### config.mk
export PLATFORM = ihp-sg13g2
export DESIGN_NAME = multiplier_seq
export DESIGN_NICKNAME = d
export VERILOG_FILES = /design/src/rtl/multiplier_seq.sv
export SDC_FILE = /design/constraint.sdc
export NUM_CORES = 1
export LEC_CHECK = 0
export ABC_CLOCK_PERIOD_IN_PS = 4900
export BUFFER_PORTS_ARGS = -buffer_cell sg13g2_buf_1
export CORE_MARGIN = 20
export CORE_UTILIZATION = 31
export CTS_CLUSTER_SIZE = 7
export DETAILED_ROUTE_END_ITERATION = 8
export PLACE_DENSITY = 0.58
export SLEW_MARGIN = 10
export SYNTH_ARGS = -nofsm -noshare
export SYNTH_HDL_FRONTEND = slang
export SYNTH_SLANG_ARGS = --single-unit
### constraint.sdc
create_clock -name clock -period 4.9 [get_ports clock]
set_input_delay 0.735 -clock clock [delete_from_list [all_inputs] [get_ports clock]]
set_output_delay 0.735 -clock clock [all_outputs]
set_load 0.01 [all_outputs]
### src/rtl/multiplier_seq.sv
// Sequential 32x32 signed multiplier using radix-2 Booth recoding.
// One Booth step per clock. The low 32 product bits and an overflow flag are
// registered on the final step. DONE lasts one cycle, then the FSM returns to IDLE.
module multiplier_seq (
  input  logic        clock,
  input  logic        reset,
  input  logic [31:0] data_operandA,
  input  logic [31:0] data_operandB,
  input  logic        ctrl_MULT,
  output logic [31:0] data_result,
  output logic        data_exception,
  output logic        mult_ready,
  output logic        mult_running
);

  localparam logic [1:0] IDLE = 2'd0;
  localparam logic [1:0] RUN  = 2'd1;
  localparam logic [1:0] DONE = 2'd2;

  logic [1:0]  state_reg;
  logic [5:0]  count_reg;
  logic [31:0] m_reg;
  logic [31:0] q_reg;
  logic [32:0] acc_reg;
  logic        q_m1_reg;
  logic [31:0] result_reg;
  logic        exception_reg;

  logic [32:0] m_ext;
  logic [32:0] sum;
  logic [32:0] acc_next;
  logic [31:0] q_next;
  logic        q_m1_next;
  logic [32:0] prod_hi;
  logic [31:0] sign_diff;
  logic        overflow;

  // One Booth step: add, subtract or keep M, then arithmetic-shift {acc, Q, q_-1} right by one.
  // The 33-bit accumulator lets -M be represented even when M = 0x80000000.
  always_comb begin
    m_ext = {m_reg[31], m_reg};
    sum   = acc_reg;
    case ({q_reg[0], q_m1_reg})
      2'b01:   sum = acc_reg + m_ext;
      2'b10:   sum = acc_reg - m_ext;
      default: sum = acc_reg;
    endcase
    acc_next  = {sum[32], sum[32:1]};
    q_next    = {sum[0], q_reg[31:1]};
    q_m1_next = q_reg[0];
  end

  // After the last step, product[63:31] must consist of 33 copies of one bit for the product to fit in 32 bits.
  assign prod_hi = {acc_next[31:0], q_next[31]};

  generate
    for (genvar gi = 0; gi < 32; gi++) begin : g_sign_diff
      assign sign_diff[gi] = prod_hi[gi] ^ prod_hi[gi + 1];
    end
  endgenerate

  assign overflow = |sign_diff;

  // FSM and datapath. Reset has the highest priority. A start request in any state then restarts the operation.
  always_ff @(posedge clock) begin
    if (reset) begin
      state_reg     <= IDLE;
      count_reg     <= 6'd0;
      m_reg         <= 32'd0;
      q_reg         <= 32'd0;
      acc_reg       <= 33'd0;
      q_m1_reg      <= 1'b0;
      result_reg    <= 32'd0;
      exception_reg <= 1'b0;
    end else if (ctrl_MULT) begin
      state_reg <= RUN;
      count_reg <= 6'd0;
      m_reg     <= data_operandA;
      q_reg     <= data_operandB;
      acc_reg   <= 33'd0;
      q_m1_reg  <= 1'b0;
    end else begin
      case (state_reg)
        RUN: begin
          acc_reg   <= acc_next;
          q_reg     <= q_next;
          q_m1_reg  <= q_m1_next;
          count_reg <= count_reg + 6'd1;
          if (count_reg == 6'd31) begin
            state_reg     <= DONE;
            result_reg    <= q_next;
            exception_reg <= overflow;
          end
        end
        DONE:    state_reg <= IDLE;
        default: state_reg <= IDLE;
      endcase
    end
  end

  assign data_result    = result_reg;
  assign data_exception = exception_reg;
  assign mult_ready     = (state_reg == DONE);
  assign mult_running   = (state_reg == RUN);

endmodule

==> results of run 1 <==
logic make-up (layout without fill, tap and decap cells):
logic type / Yosys count / count (layout)
and+or+nand+nor: 737 / 737
AOI/OAI and AO/OA: 399 / 399
buffers and inverters: 209 / 353
DFF: 138 / 138
xor gates and xnor gates: 105 / 105
muxes: 4 / 4
other: 1 / 138
cell type report:
type | count | area share [%]
Multi-Input combinational cell | 1245 | 50.7
Sequential cell | 138 | 29.3
Timing Repair Buffer | 243 | 7.65
Clock buffer | 49 | 6.53
Tie cell | 138 | 4.35
Inverter | 51 | 1.21
Clock inverter | 10 | 0.236
through the flow:
stage | power, mW | instances | instance area [um^2] | setup slack, ns
2_1_floorplan | 1.90 | 1730 | 21000 | 1.76
5_1_grt | 3.56 | 1874 | 23000 | 0.318
3_3_place_gp | 2.00 | 1815 | 21500 | 0.929
3_5_place_dp | 2.00 | 1815 | 21500 | 0.812
4_1_cts | 3.44 | 1874 | 23000 | 0.768
6_report | 3.42 | 1874 | 23000 | 0.800
per-layer routing:
layer,share of wire [%],up-vias
Metal5,0.070,-
Metal4,2.3,6
Metal3,47,212
Metal2,51,5039
Metal1,-,5891
synthesized netlist by cell type, types with 19 or more instances:
| library cell | n |
|---|---|
| nand2_1 | 243 |
| a21oi_1 | 232 |
| nor2_1 | 207 |
| dfrbpq_1 | 138 |
| buf_1 | 134 |
| o21ai_1 | 108 |
| xnor2_1 | 76 |
| inv_1 | 50 |
| nand2b_1 | 44 |
| nor3_1 | 43 |
| nand3_1 | 41 |
| xor2_1 | 29 |
| nor4_1 | 28 |
| nor2b_1 | 26 |
| a22oi_1 | 22 |
| and2_1 | 20 |
| nand4_1 | 20 |
| a221oi_1 | 19 |
critical path: cells and delay by family (launching register included):
family                    cells  cell delay [ns]
xor gates and xnor gates      1             0.15
and+or+nand+nor              11             2.15
muxes                         1             0.13
AOI/OAI and AO/OA             8             1.12
DFF                           1             0.23
buffers and inverters         1             0.18
how the worst min path moves through the flow:
stage | start | to | slack [ns]
floorplan | q_reg[1] | data_result[0] | 0.28
global placement | data_result[10] | data_result[10] | 0.29
detailed placement | data_result[0] | data_result[0] | 0.29
CTS | data_result[0] | data_result[0] | 0.30
global route | data_result[0] | data_result[0] | 0.31
finish | data_result[15] | data_result[15] | 0.30
power by group:
| group | switching, mW | total (mW) | internal [mW] |
|---|---|---|---|
| clock | 0.447 | 1.42 | 0.973 |
| sequential | 0.0250 | 1.59 | 1.56 |
| combinational | 0.260 | 0.410 | 0.150 |
| total | 0.732 | 3.42 | 2.69 |
==> impl_metrics.toml, run 1 <==
[route]
wl_per_cell_um = 24.4
drcViolationCount = 0
ant_nets = 0
drt-vias-per-instance = 5.95
drt-total-wl_um = 45700
drt_iter0_markers = 472
drt_first_pass_iters = 5
wl_metal2_um = 23300
wl_metal3_um = 21300
wl_metal4_um = 1040
route.vias.total = 11148

[global_route]
overflow = 0
grt_pass1_vias = 11279
grt_busiest_layer = "Metal2"
grt_use_metal3_pct = 11.9
antenna_found_initial = 0
use_metal2_pct = 16.5
grt_first_pass_wirelength_um = 72600
grt_util_metal4_pct = 0.0250
gr-usage-all-layers_pct = 6.98
grt_start_max_net_pins = 17

[sta]
min_period_ns = 4.10
worst_slew_pin_slew_ns = 0.561
drv_fanout = 1
hold_ws_ns = 0.296
max_freq_mhz = 244
timing.slew.headroom_pct = 77.6
finalCritPeriodShare_pct = 83.7
tns_ns = 0
maxSlewViolCount = 0
rsz0062_at_grt = "no"
hold_viol = 0
fin_skew_ns = 0.0149
setup_viol = 0

[setup_path]
path_class = "reg2reg"
cp.required_ns = 5.12
endpoint_kind = "register"
r2r_setup_slack_ns = 0.80
timing.rr.start = "m_reg[1]"
crit_start = "m_reg[1]"
crit_top_cell = "o21ai_1"
path_max_fanout = 7
cp-start-kind = "register"
cp-endpoint = "data_exception"
path_cells = "buf_1 > or4_1 > nor3_1 > nand4_1 > a22oi_1 > nand4_1 > and3_1 > or2_1 > nor4_1 > nor4_2 > o21ai_1 > nand3_1 > a21oi_2 > a221oi_1 > o21ai_1 > a21oi_1 > nor3_1 > o21ai_1 > xor2_1 > nor4_1 > mux2_1 > a221oi_1"
reg2reg_to = "data_exception"
worst_ep_arrival_time_ns = 4.32
r2r_cells = 22
crit_slowest_cell = "nand4_1"
cpPeakStageDelay_ns = 0.37

[placed_design]
place.port_buffers = 101
place_congestion = 0.525
place_hpwl_um = 36000

[floorplan]
die_y_um = 294
num_rows = 66
nWellTaps = 0
coreArea_um2 = 63200
start_util_pct = 31.6
io_pins = 102
dieArea_um2 = 86300
dieWidth_um = 294

[layout]
multi_input_area_um2 = 11700
utilization_pct = 36.4
drive_gt1_share_pct = 3.52
fillers = 4201
antenna_cells = 0
final_cell_mix = "243 x nand2_1, 243 x buf_1, 232 x a21oi_1"
syn2layout_area_growth_pct = 15.5
regArea_um2 = 6760
finalNetCount = 1933

[outcome]
failed_checks = "fanout limit"
status = "complete, but fails checks"

[clock_tree]
cts.sinks = 138
cts.root.buffer_cell = "buf_8"
cts_made_buffers = 49
path_clk_slew_ns = 0.03
clockBufferDepth = 3
clkLatencyLatePin_ns = 0.37
htree_levels = 5
cts_setup_buffers = 0
cts_resized = 0
cts_tree = "built"
holdBufCountCts = 0

[yosys]
yosys_warnings = 1
synth.ff_latch_count = 138
synth-seq-area-share_pct = 33.9
synth_xor_area_share_pct = 7.64
synth_comb_area_leader = "simple AND/OR/NAND/NOR gates"
synth_compound_area_share_pct = 19.2
mappedNetlistArea_um2 = 20000
synth_area_leaders = "dfrbpq_1 34%, a21oi_1 11%, nand2_1 8.8%"
yosys.area.top_type = "dfrbpq_1"
synth.avg_cell_area_um2 = 12.5
yosys.area.top_type_share_pct = 33.9
synth_cell_types = 36
synthCells = 1593
synthSimpleGateAreaFrac_pct = 31.3
synth.area.mux_share_pct = 0.364
synth_ff_type = "dfrbpq_1"

[pwr]
p_leak_nw = 2580
power_density_nw_per_um2 = 148
irDropWorstVdd_v = 0.00184

[hold_path]
hold_path.class = "reg2reg"
worstHoldPathCells = 2

[run]
drv_cap = 0
Power figures use the tool's default switching activity.
==> inputs of run 2 (changes only) <==
--- a/config.mk
+++ b/config.mk
@@ -5,7 +5,7 @@
 export SDC_FILE = /design/constraint.sdc
 export NUM_CORES = 1
 export LEC_CHECK = 0
-export ABC_CLOCK_PERIOD_IN_PS = 4900
+export ABC_CLOCK_PERIOD_IN_PS = 3800
 export BUFFER_PORTS_ARGS = -buffer_cell sg13g2_buf_1
 export CORE_MARGIN = 20
 export CORE_UTILIZATION = 31
==> constraint.sdc (replaced) <==
create_clock -name clock -period 3.8 [get_ports clock]
set_input_delay 0.57 -clock clock [delete_from_list [all_inputs] [get_ports clock]]
set_output_delay 0.57 -clock clock [all_outputs]
set_load 0.01 [all_outputs]
==> run 2 against run 1 <==
  * The flow still finishes with violations (fanout limit)
  * Clock power increased by 29%
  * Combinational power increased by 34%
  * Worst hold slack better by 0.0011 ns
  * Sequential cell count unchanged
  * Worst setup slack worse by 0.49 ns
  * Wire length rose by 1.4%
  * Power rose by 29%
  * Final cell count rose by 1.7%
  * Via count up 1.3%
  * Critical path type unchanged
  * Critical endpoint unchanged
  * Largest power group unchanged
  * Highest routed layer is now Metal4
==> impl_metrics.toml, run 2 (synthesis results as in run 1) <==
[outcome]
status = "complete, but fails checks"
failed_checks = "fanout limit"

[sta]
max_freq_mhz = 286
maxSlewViolCount = 0
min_period_ns = 3.49
fin_skew_ns = 0.00860
worst_slew_pin_slew_ns = 0.422
setup_viol = 0
timing.slew.headroom_pct = 83.2
finalCritPeriodShare_pct = 91.9
drv_fanout = 1
hold_viol = 0
hold_ws_ns = 0.298
tns_ns = 0

[run]
drv_cap = 0

[route]
wl_metal4_um = 980
drcViolationCount = 0
top_layer = "Metal4"
wl_metal3_um = 21700
drt-total-wl_um = 46300
route.vias.total = 11292
drt_first_pass_iters = 5
drt_iter0_markers = 494
ant_nets = 0
wl_per_cell_um = 24.3
wl_metal2_um = 23700
drt-vias-per-instance = 5.93

[placed_design]
dpl-instance-area_um2 = 21600
place.port_buffers = 101
place_congestion = 0.530
place_hpwl_um = 36400

[setup_path]
path_max_fanout = 8
path_class = "reg2reg"
cp-start-kind = "register"
r2r_setup_slack_ns = 0.31
worst_ep_arrival_time_ns = 3.72
reg2reg_to = "data_exception"
endpoint_kind = "register"
r2r_cells = 24
timing.rr.start = "m_reg[0]"
cp.required_ns = 4.03

[pwr]
p_seq_share_pct = 46.3
power_density_nw_per_um2 = 189
p_leak_nw = 2560
internal_power_mw = 3.48
irDropWorstVdd_v = 0.00287
finalPower_mw = 4.43
p_clk_share_pct = 41.3
power_frac_comb_pct = 12.4
switching_share_pct = 21.3
p_switching_mw = 0.945

[global_route]
grt_pass1_vias = 11409
overflow = 0
grt_first_pass_wirelength_um = 72700
antenna_found_initial = 0
grt_start_max_net_pins = 17
gr-usage-all-layers_pct = 7.01

[clock_tree]
cts.sinks = 138
cts_tree = "built"
holdBufCountCts = 0
cts.root.buffer_cell = "buf_8"
path_clk_slew_ns = 0.03
clkLatencyLatePin_ns = 0.37
cts_made_buffers = 49
htree_levels = 5
clockBufferDepth = 3

[hold_path]
worstHoldPathCells = 2
hold_path.class = "reg2reg"
hp-start = "data_result[28]"
hold_end = "data_result[28]"

[floorplan]
coreArea_um2 = 63200
die_y_um = 294
dieArea_um2 = 86300
dieWidth_um = 294
nWellTaps = 0
num_rows = 66
start_util_pct = 31.6
io_pins = 102

[layout]
drive_gt1_share_pct = 4.62
finalNetCount = 1964
final_cell_mix = "262 x buf_1, 242 x nand2_1, 231 x a21oi_1"
utilization_pct = 37.0
antenna_cells = 0
design_area_um2 = 23400
layout_commonest_cell = "buf_1"
syn2layout_area_growth_pct = 17.2
## run 2: changes by cell type in the layout (fill, tap and decap cells not counted), moves of 5 or more
cell	change
nor4_2	+5
buf_2	+10
buf_1	+19
nor4_1	-5
## run 2: how the worst max path moves through the flow
stage / slack (ns) / end / from / cells past startpoint
after CTS: 0.04 / data_exception / q_reg[0] / 22
after floorplan: 0.66 / data_exception / m_reg[7] / 26
after global placement: 0.11 / data_exception / q_reg[0] / 22
after global routing: -0.02 / data_exception / m_reg[0] / 27
final: 0.31 / data_exception / m_reg[0] / 24
after detailed placement: 0.07 / data_exception / q_reg[0] / 22
## run 2: layer usage
layer,up-vias,global-route usage (%)
Metal1,5947,-
Metal5,-,0
Metal2,5133,16.6
Metal4,0,0
Metal3,212,11.9
## run 2: layout make-up
class                      instances  area [um^2]
multi-input combinational       1245        11800
fill                            4235        39800
clock buffer                      49         1500
clock inverter                    10         54.4
inverter                          51          279
timing repair buffer             274         2030
tie                              138         1000
sequential                       138         6760
## run 2: timing repair
item,in CTS,in global routing
gates resized for setup,0,14
setup buffers,0,12
setup endpoints to repair,0,4
## run 2: power groups by stage
| stage | registers, mW | clock network [mW] | logic [mW] |
|---|---|---|---|
| 5_1_grt | 2.05 | 1.94 | 0.613 |
| 3_5_place_dp | 2.07 | 0 | 0.529 |
| 6_report | 2.05 | 1.83 | 0.548 |
| 4_1_cts | 2.05 | 1.86 | 0.533 |
| 2_1_floorplan | 2.04 | 0 | 0.412 |
| 3_3_place_gp | 2.06 | 0 | 0.525 |
## run 2: critical path, stage by stage, from the launching register on
cell	delay (ns)
dfrbpq_1	0.26
nor4_2	0.16
buf_2	0.13
nand3_1	0.09
buf_4	0.11
buf_2	0.11
nor3_2	0.20
nor2_1	0.09
o21ai_1	0.10
a21oi_1	0.10
or4_1	0.21
or3_1	0.16
o21ai_1	0.14
a21o_1	0.14
and2_1	0.15
mux2_1	0.18
a221oi_1	0.16
o21ai_1	0.09
xor2_1	0.11
nor2_1	0.08
xnor2_1	0.15
inv_1	0.06
nor4_1	0.16
mux2_1	0.14
a221oi_1	0.06
## run 2: metrics by stage
stage	worst slack, ns	std cells
finish	0.308	1905
global route	-0.0217	1905
CTS	0.0360	1893
detailed placement	0.0697	1834
global placement	0.106	1834
floorplan	0.661	1730
==> inputs of run 3 (changes only) <==
--- a/config.mk
+++ b/config.mk
@@ -6,12 +6,12 @@
 export NUM_CORES = 1
 export LEC_CHECK = 0
 export ABC_CLOCK_PERIOD_IN_PS = 3800
-export BUFFER_PORTS_ARGS = -buffer_cell sg13g2_buf_1
 export CORE_MARGIN = 20
 export CORE_UTILIZATION = 31
 export CTS_CLUSTER_SIZE = 7
 export DETAILED_ROUTE_END_ITERATION = 8
-export PLACE_DENSITY = 0.58
+export DONT_BUFFER_PORTS = 1
+export PLACE_DENSITY = 0.56
 export SLEW_MARGIN = 10
 export SYNTH_ARGS = -nofsm -noshare
 export SYNTH_HDL_FRONTEND = slang
==> run 3 against run 2 <==
  * The run still ends with fanout limit unresolved
  * Core utilization down 1.5 points
  * Largest power group unchanged
  * Maximum frequency down 0.49%
  * Sequential power about the same
  * Worst setup slack worse by 0.017 ns
==> impl_metrics.toml, run 3 (synthesis results as in run 1) <==
[outcome]
status = "complete, but fails checks"
failed_checks = "fanout limit"

[setup_path]
crit_slowest_cell = "dfrbpq_1"
path_max_fanout = 6
cpPeakStageDelay_ns = 0.22
path_class = "reg2reg"
worst_ep_arrival_time_ns = 3.74
cp-start-kind = "register"
cp.required_ns = 4.03
endpoint_kind = "register"
path_buf_inv = 4
cp_top_family = "simple AND/OR/NAND/NOR gates"

[route]
wl_metal2_um = 22300
route.vias.total = 10764
drt_first_pass_iters = 5
drt-total-wl_um = 45200
wl_metal4_um = 973
drcViolationCount = 0
drt-vias-per-instance = 6.06
wl_per_cell_um = 25.4
wl_metal3_um = 21900
drt_iter0_markers = 507
ant_nets = 0

[floorplan]
coreArea_um2 = 63200
start_util_pct = 31.6
num_rows = 66
die_y_um = 294
dieWidth_um = 294
nWellTaps = 0
dieArea_um2 = 86300
io_pins = 102

[clock_tree]
path_clk_slew_ns = 0.03
cts_made_buffers = 49
cts.sinks = 138
cts.root.buffer_cell = "buf_8"
clkLatencyLatePin_ns = 0.37
htree_levels = 5
clockBufferDepth = 3
cts_tree = "built"
holdBufCountCts = 0

[global_route]
gr-usage-all-layers_pct = 6.86
grt_pass1_vias = 10667
grt_start_max_net_pins = 132
grt_first_pass_wirelength_um = 70300
antenna_found_initial = 0
overflow = 0

[sta]
maxSlewViolCount = 0
max_freq_mhz = 285
worst_slew_pin_slew_ns = 0.433
setup_viol = 0
finalCritPeriodShare_pct = 92.3
timing.final.ws_setup_ns = 0.291
fin_skew_ns = 0.00941
timing.slew.headroom_pct = 82.7
hold_viol = 0
drv_fanout = 1
hold_ws_ns = 0.261
min_period_ns = 3.51

[hold_path]
hold_path.class = "in2reg"

[layout]
utilization_pct = 35.5
drive_gt1_share_pct = 5.23
instances_no_fill = 1777
layout_commonest_cell = "nand2_1"
syn2layout_area_growth_pct = 12.5
design_area_um2 = 22500
fillers = 4199
final_cell_mix = "243 x nand2_1, 231 x a21oi_1, 207 x nor2_1"
finalNetCount = 1836
antenna_cells = 0

[placed_design]
place_ws_ns = -0.0397
place_hpwl_um = 33800
dpl-instance-area_um2 = 20600
place.port_buffers = 0
dp.cells = 1697
place_congestion = 0.526

[pwr]
p_leak_nw = 2620
irDropWorstVdd_v = 0.00804
power_density_nw_per_um2 = 196

[run]
drv_cap = 0
run 3: cell types whose count changed in the layout (fill, tap and decap cells not counted), sizes merged:
| cell | previous run | this run |
|---|---|---|
| buf | 323 | 195 |
run 3: metrics by stage:
stage / total power [mW] / setup TNS [ns]
finish: 4.39 / 0
global route: 4.57 / -0.00947
CTS: 4.41 / 0
detailed placement: 2.55 / -0.0397
global placement: 2.54 / 0
floorplan: 2.46 / 0
run 3: power by group:
part,switching (mW),internal [mW]
clock,0.580,1.26
sequential,0.0317,2.02
combinational,0.311,0.193
total,0.922,3.47
run 3: path summary, 6_finish.rpt:
| path | start | end | slack, ns | cells past startpoint |
|---|---|---|---|---|
| max | m_reg[3] | data_exception | 0.29 | 25 |
| min | reset | m_reg[22] | 0.26 | 1 |
| max reg2reg | m_reg[3] | data_exception | 0.29 | 25 |
| min reg2reg | q_reg[23] | data_result[22] | 0.31 | 2 |
run 3: area by class of cell:
type	instances	area (um^2)	share of cell area, %
multi-input cells	1245	11800	52.4
tie cells	138	1000	4.46
repair buffers	146	1090	4.84
inverters	51	279	1.24
flip-flops and latches	138	6760	30.1
clock buffers	49	1500	6.70
clock inverters	10	54.4	0.242
run 3: layer usage:
| layer | up-vias | global-route usage, % | part of all wire [%] |
|---|---|---|---|
| Metal5 | - | 0 | 0 |
| Metal4 | 2 | 0.0600 | 2.2 |
| Metal3 | 198 | 11.9 | 49 |
| Metal2 | 4880 | 15.9 | 49 |
| Metal1 | 5684 | - | - |
run 3: what timing repair did:
item / in CTS / in global routing
resized for setup: 1 / 18
pin swaps: 0 / 17
setup endpoints to repair: 1 / 4
setup buffers: 0 / 21
endpoints found under the hold margin: 0 / 0
